[config.mk]
export PLATFORM = asap7
export DESIGN_NAME = stream_player
export DESIGN_NICKNAME = d
export VERILOG_FILES = /design/src/rtl/stream_player.sv
export SDC_FILE = /design/constraint.sdc
export NUM_CORES = 1
export LEC_CHECK = 0
export ABC_AREA = 1
export BUFFER_PORTS_ARGS = -buffer_cell BUFx2_ASAP7_75t_R
export CORE_MARGIN = 1
export CORE_UTILIZATION = 60
export CORNER = BC
export CTS_CLUSTER_DIAMETER = 10
export DETAILED_ROUTE_END_ITERATION = 8
export PLACE_DENSITY = 0.8
export SLEW_MARGIN = 20
export SYNTH_ARGS = -nofsm -noshare
export SYNTH_HDL_FRONTEND = slang
export SYNTH_SLANG_ARGS = --single-unit
export TNS_END_PERCENT = 10
[constraint.sdc]
# times in ps, capacitances in fF
create_clock -name clk -period 300 [get_ports clk]
set_clock_uncertainty 5 [all_clocks]
set_input_delay 60 -clock clk [delete_from_list [all_inputs] [get_ports clk]]
set_output_delay 60 -clock clk [all_outputs]
set_load 1 [all_outputs]
[src/rtl/stream_player.sv]
// stream_player
// Plays back a stored word pattern as a valid/ready stream. A pattern memory
// is loaded while the player is idle; a start request then emits the first
// len words in order, either once or repeatedly until stop is raised.
//
// Ports
//   clk       sole clock, all state changes on the rising edge
//   rst       synchronous active-high reset (pattern memory is kept)
//   wr_en     pattern-memory write strobe (ignored while playing)
//   wr_addr   pattern-memory write address
//   wr_data   pattern-memory write data
//   start     begin playback, only honoured in IDLE with a legal len
//   stop      abort playback, only honoured in PLAY
//   len       words per pass, legal range 1..DEPTH, sampled with start
//   loop_en   repeat passes until stop, sampled with start
//   out_data  current word (0 when not playing)
//   out_valid out_data carries a word
//   out_ready consumer accepts the current word
//   busy      high while playing
//   done      one-cycle pulse after a finished pass or a stop
//   pass_cnt  completed passes since the last accepted start

module stream_player #(
    parameter int WIDTH = 16,
    parameter int DEPTH = 16,
    parameter int AW    = 4
) (
    input  logic             clk,
    input  logic             rst,
    input  logic             wr_en,
    input  logic [AW-1:0]    wr_addr,
    input  logic [WIDTH-1:0] wr_data,
    input  logic             start,
    input  logic             stop,
    input  logic [AW:0]      len,
    input  logic             loop_en,
    output logic [WIDTH-1:0] out_data,
    output logic             out_valid,
    input  logic             out_ready,
    output logic             busy,
    output logic             done,
    output logic [15:0]      pass_cnt
);

    typedef enum logic [1:0] {
        IDLE,
        PLAY,
        FINISH
    } state_t;

    localparam logic [AW:0]   DEPTH_W = (AW + 1)'(DEPTH);
    localparam logic [AW:0]   LEN_ONE = (AW + 1)'(1);
    localparam logic [AW-1:0] PTR_ONE = AW'(1);

    state_t           state;
    state_t           state_next;
    logic [WIDTH-1:0] mem [DEPTH];
    logic [AW-1:0]    ptr;
    logic [AW-1:0]    ptr_next;
    logic [AW:0]      len_q;
    logic [AW:0]      len_next;
    logic             loop_q;
    logic             loop_next;
    logic [15:0]      pass_q;
    logic [15:0]      pass_next;
    logic             len_ok;
    logic             last_word;

    // A start request is only meaningful when it asks for at least one word
    // and no more words than the memory holds; anything else is dropped.
    assign len_ok    = (len != '0) && (len <= DEPTH_W);
    assign last_word = ({1'b0, ptr} == (len_q - LEN_ONE));

    // Outputs are decoded purely from the registered state and pointer, so
    // a stalled consumer always sees a stable word.
    assign out_valid = (state == PLAY);
    assign busy      = (state == PLAY);
    assign done      = (state == FINISH);
    assign out_data  = (state == PLAY) ? mem[ptr] : '0;
    assign pass_cnt  = pass_q;

    // Next-state logic. Stop wins over a simultaneous transfer: the pointer
    // and pass count are left alone and the player goes straight to FINISH.
    // Only a handshake (valid and ready) advances the pointer; the last word
    // of a pass bumps the pass count and either rewinds or ends the pass.
    always_comb begin
        state_next = state;
        ptr_next   = ptr;
        len_next   = len_q;
        loop_next  = loop_q;
        pass_next  = pass_q;
        case (state)
            IDLE: begin
                if (start && len_ok) begin
                    state_next = PLAY;
                    ptr_next   = '0;
                    len_next   = len;
                    loop_next  = loop_en;
                    pass_next  = '0;
                end
            end
            PLAY: begin
                if (stop) begin
                    state_next = FINISH;
                end else if (out_ready) begin
                    if (last_word) begin
                        pass_next = pass_q + 16'd1;
                        if (loop_q) begin
                            ptr_next = '0;
                        end else begin
                            state_next = FINISH;
                        end
                    end else begin
                        ptr_next = ptr + PTR_ONE;
                    end
                end
            end
            FINISH: begin
                state_next = IDLE;
            end
            default: begin
                state_next = IDLE;
            end
        endcase
    end

    // State and playback registers. Reset returns everything to a quiet IDLE
    // without producing a done pulse.
    always_ff @(posedge clk) begin
        if (rst) begin
            state  <= IDLE;
            ptr    <= '0;
            len_q  <= '0;
            loop_q <= 1'b0;
            pass_q <= '0;
        end else begin
            state  <= state_next;
            ptr    <= ptr_next;
            len_q  <= len_next;
            loop_q <= loop_next;
            pass_q <= pass_next;
        end
    end

    // Pattern memory. Writes are locked out during playback so the word being
    // presented cannot change under the consumer, and a reset cycle blocks the
    // write, but reset never clears the stored pattern.
    always_ff @(posedge clk) begin
        if (!rst && wr_en && (state != PLAY)) begin
            mem[wr_addr] <= wr_data;
        end
    end

endmodule

==> flow_summary.ini, run 1 <==
[layout]
final_cells = 1835
area_delta_synth_final_pct = 8.42
num_antenna_cells = 0
n_fill_cell = 1738
final_common_cell = NAND2x1
drive_above_1_share_pct = 27.7
layout_common_cells = 331 x NAND2x1, 286 x DFFHQNx1, 272 x AO21x1
design_area_um2 = 222
final_nets = 1705

[floorplan]
die_w_um = 20.5
coreArea_um2 = 338
fp.dieH_um = 20.5
rows = 68
io_pins = 67
start_util_pct = 60.5
design.die.area_um2 = 419

[yosys]
syn-cell-area_um2 = 205
synth_top_area_share_pct = 41.0
synth_seq_cells = 288
synth_flop_cell = DFFHQNx1
yosysWarnings = 1
synth_area_leaders = DFFHQNx1 41%, NAND2x1 14%, OA21x2 12%
yosys.area.top_type = DFFHQNx1
synthCells = 1630
seq_area_frac_synth_pct = 41.0
syn_avg_cell_area_um2 = 0.126
syn_nets = 1662
yosysUniqueCellTypes = 29
async_flop_share_pct = 0

[hold_path]
min_path_type = in -> reg

[setup_path]
critical_path.max_fanout = 11
end_kind = output pin
cp-start-kind = flop
crit_arrival_ps = 265
path_class = reg -> out
cp.required_ps = 235

[sta]
post-route-period-util_pct = 110
slew_violations = 0
max_slew.worst_pin.slew_ps = 98.4
rsz0062_at_grt = yes
finalSetupViolCount = 16
hold_viol = 0
timing.final.ws_setup_ps = -30.0
maxSlewHeadroom_pct = 69.2
fmax_mhz = 3030
fin_tns_setup_ps = -444
period_minus_slack_ps = 330

[routing]
postRouteAntennaNets = 0
post_drt_wl_per_cell_um = 2.25
post-route-drc-count = 0
drtPass1Iterations = 4
wirelength_mm = 4.13
drt_iter0_drc = 242
via_per_inst = 7.55
route.vias.total = 13851

[pwr]
total_power_uw = 4220
p_leak_uw = 0.146
p_int_uw = 3140
power_frac_comb_pct = 21.2
power_switching_uw = 1080
switching_share_pct = 25.6
ir_drop_mv = 4.89
pwr-share-seq_pct = 48.4
powerDensity_mw_per_mm2 = 19000
pwr-share-clk_pct = 30.4

[outcome]
violations = negative setup slack
outcome = finished, violations left

[grt]
grt_pass1_vias = 12791
groute.usage.overall_pct = 11.8
grt_overflow_total = 0
grt_pass1_wl_mm = 6.38
grt_max_degree = 59

[place]
io_buffers = 66
hpwl_mm = 2.45
dpl.cell_count = 1757
gp_congestion = 0.555
dpl_cell_area_um2 = 209

[clock_network]
clkTransAtPathRegs_ps = 12
cts_inserted_buffers = 35
clockBufferDepth = 3
clock-sinks = 288
clk_latency_ps = 71
cts_root_buf = BUFx4
htreeDepth = 2
cts_tree = built

[flow_run]
drv_cap = 0
-- metrics by stage --
| step | setup WS, ps | hold slack [ps] | util, % |
|---|---|---|---|
| 5_1_grt | -40.0 | 0.847 | 65.6 |
| 3_3_place_gp | 34.9 | 39.1 | 61.8 |
| 6_report | -30.0 | 6.09 | 65.6 |
| 3_5_place_dp | 34.2 | 39.0 | 61.8 |
| 2_1_floorplan | 46.7 | 38.3 | - |
| 4_1_cts | -31.8 | 1.45 | 65.3 |
-- repair_timing --
| item | CTS | global route |
|---|---|---|
| gates resized for setup | 44 | 13 |
| hold buffers | 0 | 1 |
| pin swaps | 5 | 7 |
| hold endpoints to repair | 0 | 1 |
| gates cloned | 5 | 4 |
| setup endpoints to repair | 17 | 17 |
| setup buffers | 4 | 2 |
-- cells in the mapped netlist, drive strengths merged, types with 3 or more instances --
| cell | count |
|---|---|
| NAND2 | 339 |
| DFFHQN | 288 |
| AO21 | 272 |
| OA21 | 240 |
| BUF | 124 |
| INV | 114 |
| NOR2 | 112 |
| AOI21 | 48 |
| AO221 | 22 |
| AND3 | 17 |
| OAI21 | 14 |
| NAND3 | 12 |
| XOR2 | 9 |
| OR4 | 5 |
| OA211 | 4 |
| XNOR2 | 4 |
| AND2 | 3 |
-- cell families after synthesis --
| logic type | share of synthesized area, % |
|---|---|
| compound gates | 29.0 |
| xor+xnor | 1.04 |
| buf+inv | 7.19 |
| flops | 41.0 |
| simple gates | 21.7 |
-- worst paths after layout --
check | from | to | slack [ps] | cells past startpoint
worst max-delay path | flop | out_data[1] | -30 | 9
worst min register to register | mem[15][4]$_DFFE_PP_ | mem[15][4]$_DFFE_PP_ | 40 | 2
worst max register to register | ptr[0]$_SDFFE_PP0P_ | pass_cnt[5]$_SDFFE_PP0P_ | 44 | 10
worst min-delay path | stop | state[0]$_SDFFE_PP0P_ | 6 | 4
-- flip-flops by register name (all words and copies together) (netlist names), named ones only --
| name | cells |
|---|---|
| mem | 256 |
| len_q | 5 |
| ptr | 4 |
| pass_cnt | 16 |
| state | 2 |
| loop_q | 1 |
-- power groups by stage --
stage / Clock [uW] / Combinational [uW] / Sequential, uW
floorplan: 0 / 809 / 2070
global placement: 0 / 864 / 2080
detailed placement: 0 / 873 / 2080
CTS: 1280 / 889 / 2040
global route: 1330 / 934 / 2060
finish: 1280 / 895 / 2040
-- worst max-delay path, cell delays in order, from the launching register on --
cell      delay, ps
DFFHQNx2         52
BUFx3            25
BUFx16f          20
AO21x1           15
AO21x1           17
NAND2x1          10
NAND2x1           7
AO21x1           18
AOI21x1          13
BUFx3            17
-- metal layers --
layer  vias to the layer above  global-route usage, %  wire length [um]
M1                        5447                      -                 -
M4                          86                   2.35               432
M3                         758                   24.9              2040
M5                           0                   2.02                88
M6                           0                      0                 0
M7                           -                      0                 0
M2                        7560                   27.8              1560
-- cell type report --
class | count | area [um2] | share of cell area, %
Tap cell | 136 | 3.97 | 1.79
Multi-Input combinational cell | 1104 | 106 | 47.7
Inverter | 114 | 5.18 | 2.33
Timing Repair inverter | 1 | 0.0875 | 0.0394
Clock inverter | 3 | 0.262 | 0.118
Clock buffer | 60 | 8.97 | 4.04
Timing Repair Buffer | 129 | 13.4 | 6.06
Sequential cell | 288 | 84.0 | 37.9
(Power assumes the default switching activity.)
==> run 2, diff against run 1 <==
--- a/config.mk
+++ b/config.mk
@@ -13,6 +13,7 @@
 export CTS_CLUSTER_DIAMETER = 10
 export DETAILED_ROUTE_END_ITERATION = 8
 export PLACE_DENSITY = 0.8
+export SKIP_LAST_GASP = 1
 export SLEW_MARGIN = 20
 export SYNTH_ARGS = -nofsm -noshare
 export SYNTH_HDL_FRONTEND = slang
==> run 2 against run 1 <==
The run still ends with negative setup slack unresolved. Final area grew 0.36%. Clock-buffer cell count is the same. Hold slack lost 0.43 ps. Register-to-register slack about the same. Non-clock buffer count up 10. Wire length increased by 0.53%. Final cell count is 0.54% higher. Sequential cell count did not move. Clock power hardly changed. Power about the same. Utilization grew 0.24 points. Die area did not move. Largest cell class unchanged.
==> flow_summary.ini, run 2 (synthesized netlist as in run 1, its figures left out) <==
[floorplan]
design.die.area_um2 = 419
rows = 68
coreArea_um2 = 338
fp.dieH_um = 20.5
io_pins = 67
start_util_pct = 60.5
die_w_um = 20.5

[routing]
drt_iter0_drc = 243
post-route-drc-count = 0
wirelength_mm = 4.15
via_per_inst = 7.60
postRouteAntennaNets = 0
route.vias.total = 14018
post_drt_wl_per_cell_um = 2.25
drtPass1Iterations = 4

[setup_path]
critical_path.max_fanout = 11
r2r-start = state[0]$_SDFFE_PP0P_
path_class = reg -> out
rr_worst_depth = 8
cp-start-kind = flop
r2r_end = pass_cnt[13]$_SDFFE_PP0P_
max_stage_delay_ps = 52
crit_arrival_ps = 266
crit_top_cell = AO21x1
crit_chain = BUFx3 -> BUFx10 -> AO21x1 -> AO21x1 -> AO21x1 -> AO21x1 -> AOI21x1 -> BUFx3
regToRegSetupSlack_ps = 44
cp.buffers_inverters = 3
cp.required_ps = 235
end_kind = output pin
path_delay_family = compound AO/OA/AOI/OAI gates
cpMaxStageDelayCell = DFFHQNx2

[outcome]
violations = negative setup slack
outcome = finished, violations left

[pwr]
pwr-share-clk_pct = 30.4
total_power_uw = 4220
powerDensity_mw_per_mm2 = 19000
p_int_uw = 3140
ir_drop_mv = 4.67
pwr-share-seq_pct = 48.4
power_frac_comb_pct = 21.3
switching_share_pct = 25.6
power_switching_uw = 1080
p_leak_uw = 0.146

[clock_network]
cts_inserted_buffers = 35
clk_latency_ps = 71
cts_tree = built
clockBufferDepth = 3
cts_root_buf = BUFx4
htreeDepth = 2
clock-sinks = 288
clkTransAtPathRegs_ps = 12

[layout]
drive_above_1_share_pct = 28.1
design_area_um2 = 223
seq_area_um2 = 84.0
final_common_cell = NAND2x1
largest_reg_flops = 256
final_cells = 1845
final_nets = 1715
top_register = mem
layout_common_cells = 331 x NAND2x1, 287 x DFFHQNx1, 272 x AO21x1
num_antenna_cells = 0
n_fill_cell = 1736
area_delta_synth_final_pct = 8.81
multi_input_area_um2 = 106

[sta]
rsz0062_at_grt = yes
finalSetupViolCount = 17
fin_tns_setup_ps = -482
slew_violations = 0
timing.final.ws_setup_ps = -31.1
fmax_mhz = 3020
hold_viol = 0
maxSlewHeadroom_pct = 66.8
post-route-period-util_pct = 110
period_minus_slack_ps = 331
max_slew.worst_pin.slew_ps = 106

[place]
dpl_cell_area_um2 = 209
dpl.cell_count = 1757
hpwl_mm = 2.45
place_ws_ps = 34.2
io_buffers = 66
gp_congestion = 0.555

[grt]
grt_overflow_total = 0
groute.usage.overall_pct = 11.8
grt_pass1_vias = 12771
grt_pass1_wl_mm = 6.38
grt_max_degree = 59

[hold_path]
hp-start = stop
worstHoldEndpoint = state[0]$_SDFFE_PP0P_
min_path_type = in -> reg
hold_depth = 4

[flow_run]
drv_cap = 0
[run 2: area by class of cell]
class	count	share of cell area, %
flip-flops and latches	288	37.7
well taps	136	1.78
multi-input cells	1104	47.6
inverters	114	2.32
clock buffers	60	4.03
repair buffers	139	6.39
repair inverters	1	0.0524
clock inverters	3	0.118
[run 2: worst min-delay path, delay by kind of cell]
family                 cells  cell delay [ps]
AOI/OAI and AO/OA          2               14
buffers and inverters      1               10
and+or+nand+nor            1                9
[run 2: what timing repair did]
item,in CTS,in global routing
resized for setup,27,21
pin swaps,0,5
gates cloned,5,5
setup buffers,4,11
hold buffers,0,1
endpoints found under the hold margin,0,1
endpoints found under the setup margin,17,18
[run 2: metrics by stage]
| stage | util [%] | hold slack, ps |
|---|---|---|
| global route | 65.8 | 0.847 |
| floorplan | - | 38.3 |
| detailed placement | 61.8 | 39.0 |
| finish | 65.8 | 5.66 |
| CTS | 65.2 | 1.45 |
| global placement | 61.8 | 39.1 |
[run 2: power groups by stage]
stage                     Combinational, uW  Clock [uW]  Sequential, uW
final                                   898        1280            2040
after global routing                    936        1330            2060
after CTS                               887        1280            2040
after detailed placement                873           0            2080
after global placement                  864           0            2080
after floorplan                         809           0            2070
[run 2: routing by layer]
layer  vias up  GRT usage, %  wire, um
M5           0          2.01        89
M3         810          24.9      2060
M4          83          2.36       451
M1        5467             -         -
M7           -             0         0
M6           0             0         0
M2        7658          27.8      1540
[run 2: how the worst max path moves through the flow]
| stage | startpoint | to | slack, ps | cells after the start |
|---|---|---|---|---|
| 3_3_place_gp | flop | out_data[13] | 35 | 8 |
| 3_5_place_dp | flop | out_data[13] | 34 | 8 |
| 2_1_floorplan | flop | out_data[5] | 47 | 9 |
| 6_report | flop | out_data[1] | -31 | 8 |
| 5_1_grt | flop | out_data[10] | -41 | 9 |
| 4_1_cts | flop | out_data[10] | -34 | 8 |
==> run 3, diff against run 2 <==
--- a/config.mk
+++ b/config.mk
@@ -6,13 +6,13 @@
 export NUM_CORES = 1
 export LEC_CHECK = 0
 export ABC_AREA = 1
-export BUFFER_PORTS_ARGS = -buffer_cell BUFx2_ASAP7_75t_R
 export CORE_MARGIN = 1
 export CORE_UTILIZATION = 60
 export CORNER = BC
 export CTS_CLUSTER_DIAMETER = 10
 export DETAILED_ROUTE_END_ITERATION = 8
-export PLACE_DENSITY = 0.8
+export DONT_BUFFER_PORTS = 1
+export PLACE_DENSITY = 0.78
 export SKIP_LAST_GASP = 1
 export SLEW_MARGIN = 20
 export SYNTH_ARGS = -nofsm -noshare
==> run 3 against run 2 <==
Wire length grew 4.4%. Non-clock buffer count shrank 43. Clock power shrank 5%. First-iteration DRC count shrank 20%. Final cell count shrank 2.4%. Register-to-register slack lost 3 ps. Largest cell class unchanged. Combinational power shrank 1%. Highest routed layer unchanged. The flow still finishes with violations (negative setup slack). Final area shrank 2.0%. Clock-buffer cell count shrank 1. Hold slack lost 1.2 ps. Sequential power is essentially flat.
==> flow_summary.ini, run 3 (synthesized netlist as in run 1, its figures left out) <==
[outcome]
outcome = finished, violations left
violations = negative setup slack

[setup_path]
cp-start-kind = flop
cpMaxStageDelayCell = DFFHQNx2
crit_chain = INVx6 -> BUFx6f -> NOR2x1 -> AO21x1 -> AO221x1 -> NAND3x1 -> AOI21x1
critical_path.max_fanout = 17
crit_arrival_ps = 254
path_class = reg -> out
path_delay_family = flip-flops
cp.required_ps = 235
max_stage_delay_ps = 57
cp.buffers_inverters = 2
end_kind = output pin

[layout]
top_register = mem
final_common_cell = NAND2x1
final_cells = 1800
layout_common_cells = 331 x NAND2x1, 287 x DFFHQNx1, 272 x AO21x1
num_antenna_cells = 0
area_delta_synth_final_pct = 6.65
largest_reg_flops = 256
drive_above_1_share_pct = 26.1
final_nets = 1673
final_util_pct = 64.5

[grt]
grt_pass1_vias = 12617
grt_pass1_wl_mm = 6.59
groute.usage.overall_pct = 12.4
grt_overflow_total = 0
grt_max_degree = 46

[clock_network]
clock-sinks = 288
clockBufferDepth = 3
htreeDepth = 2
cts_tree = built
clk_latency_ps = 70
cts_root_buf = BUFx4
clkTransAtPathRegs_ps = 12
cts_inserted_buffers = 35

[floorplan]
rows = 68
coreArea_um2 = 338
die_w_um = 20.5
fp.dieH_um = 20.5
start_util_pct = 60.5
io_pins = 67
design.die.area_um2 = 419

[routing]
route.vias.total = 14043
post_drt_wl_per_cell_um = 2.41
post-route-drc-count = 0
wl_m3_mm = 2.16
dr_wl_m4_um = 549
drtPass1Iterations = 4
m2_length_mm = 1.52
via_per_inst = 7.80
wirelength_mm = 4.33
postRouteAntennaNets = 0
drt_iter0_drc = 194

[sta]
finalSetupViolCount = 16
maxSlewHeadroom_pct = 62.2
fmax_mhz = 3130
holdWs_ps = 4.45
rsz0062_at_grt = yes
hold_viol = 0
max_slew.worst_pin.slew_ps = 121
slew_violations = 0
post-route-period-util_pct = 106
timing.final.ws_setup_ps = -19.1
period_minus_slack_ps = 319

[place]
hpwl_mm = 2.45
dpl.cell_count = 1687
gp_congestion = 0.557
place_ws_ps = 42.7
io_buffers = 0

[pwr]
ir_drop_mv = 4.90
p_leak_uw = 0.142
total_power_uw = 4150
powerDensity_mw_per_mm2 = 19000

[flow_run]
drv_cap = 0

[hold_path]
min_path_type = in -> reg
run 3: cell types whose count changed in the layout (fill, tap and decap cells not counted), sizes merged:
cell,previous run,this run
INV,118,117
BUF,199,155
run 3: final cells by class:
| class | count | area [um2] |
|---|---|---|
| sequential | 288 | 84.0 |
| multi-input combinational | 1104 | 106 |
| timing repair inverter | 2 | 0.175 |
| inverter | 114 | 5.19 |
| clock buffer | 59 | 8.50 |
| timing repair buffer | 96 | 10.4 |
| fill | 1717 | 120 |
| clock inverter | 1 | 0.117 |
| tap | 136 | 3.97 |
run 3: final timing paths:
kind         slack [ps]                   endpoint            startpoint  cells after the start
max                 -19                out_data[6]                  flop                      7
min                   4       mem[3][15]$_DFFE_PP_           wr_data[15]                      3
max reg2reg          41  pass_cnt[10]$_SDFFE_PP0P_   ptr[0]$_SDFFE_PP0P_                     10
min reg2reg          40       mem[15][1]$_DFFE_PP_  mem[15][1]$_DFFE_PP_                      2
run 3: routing by layer:
layer | vias up | part of all wire (%) | GRT usage, %
M2 | 7624 | 35 | 28.6
M4 | 107 | 13 | 3.11
M3 | 933 | 50 | 26.1
M5 | 0 | 2.4 | 2.14
M6 | 0 | 0 | 0
M1 | 5379 | - | -
M7 | - | 0 | 0
run 3: worst min-delay path, stage by stage:
cell    delay [ps]
INVx1            8
NOR2x1           9
AO21x1          13
run 3: through the flow:
stage / TNS, ps / area [um2]
after detailed placement: 0 / 204
after floorplan: 0 / 205
after global placement: 0 / 204
final: -259 / 218
after CTS: -201 / 216
after global routing: -415 / 218
run 3: power breakdown:
group	leakage, uW	switching, uW	internal [uW]
registers	0.0416	169	1870
logic	0.0928	371	516
clock network	0.00716	528	694
run 3: repair_timing:
action | 4_1_cts | 5_1_grt
endpoints found under the setup margin | 16 | 18
pin swaps | 2 | 5
hold buffers | 28 | 5
endpoints found under the hold margin | 228 | 6
gates resized for setup | 28 | 9
setup buffers | 4 | 6
gates cloned | 6 | 4
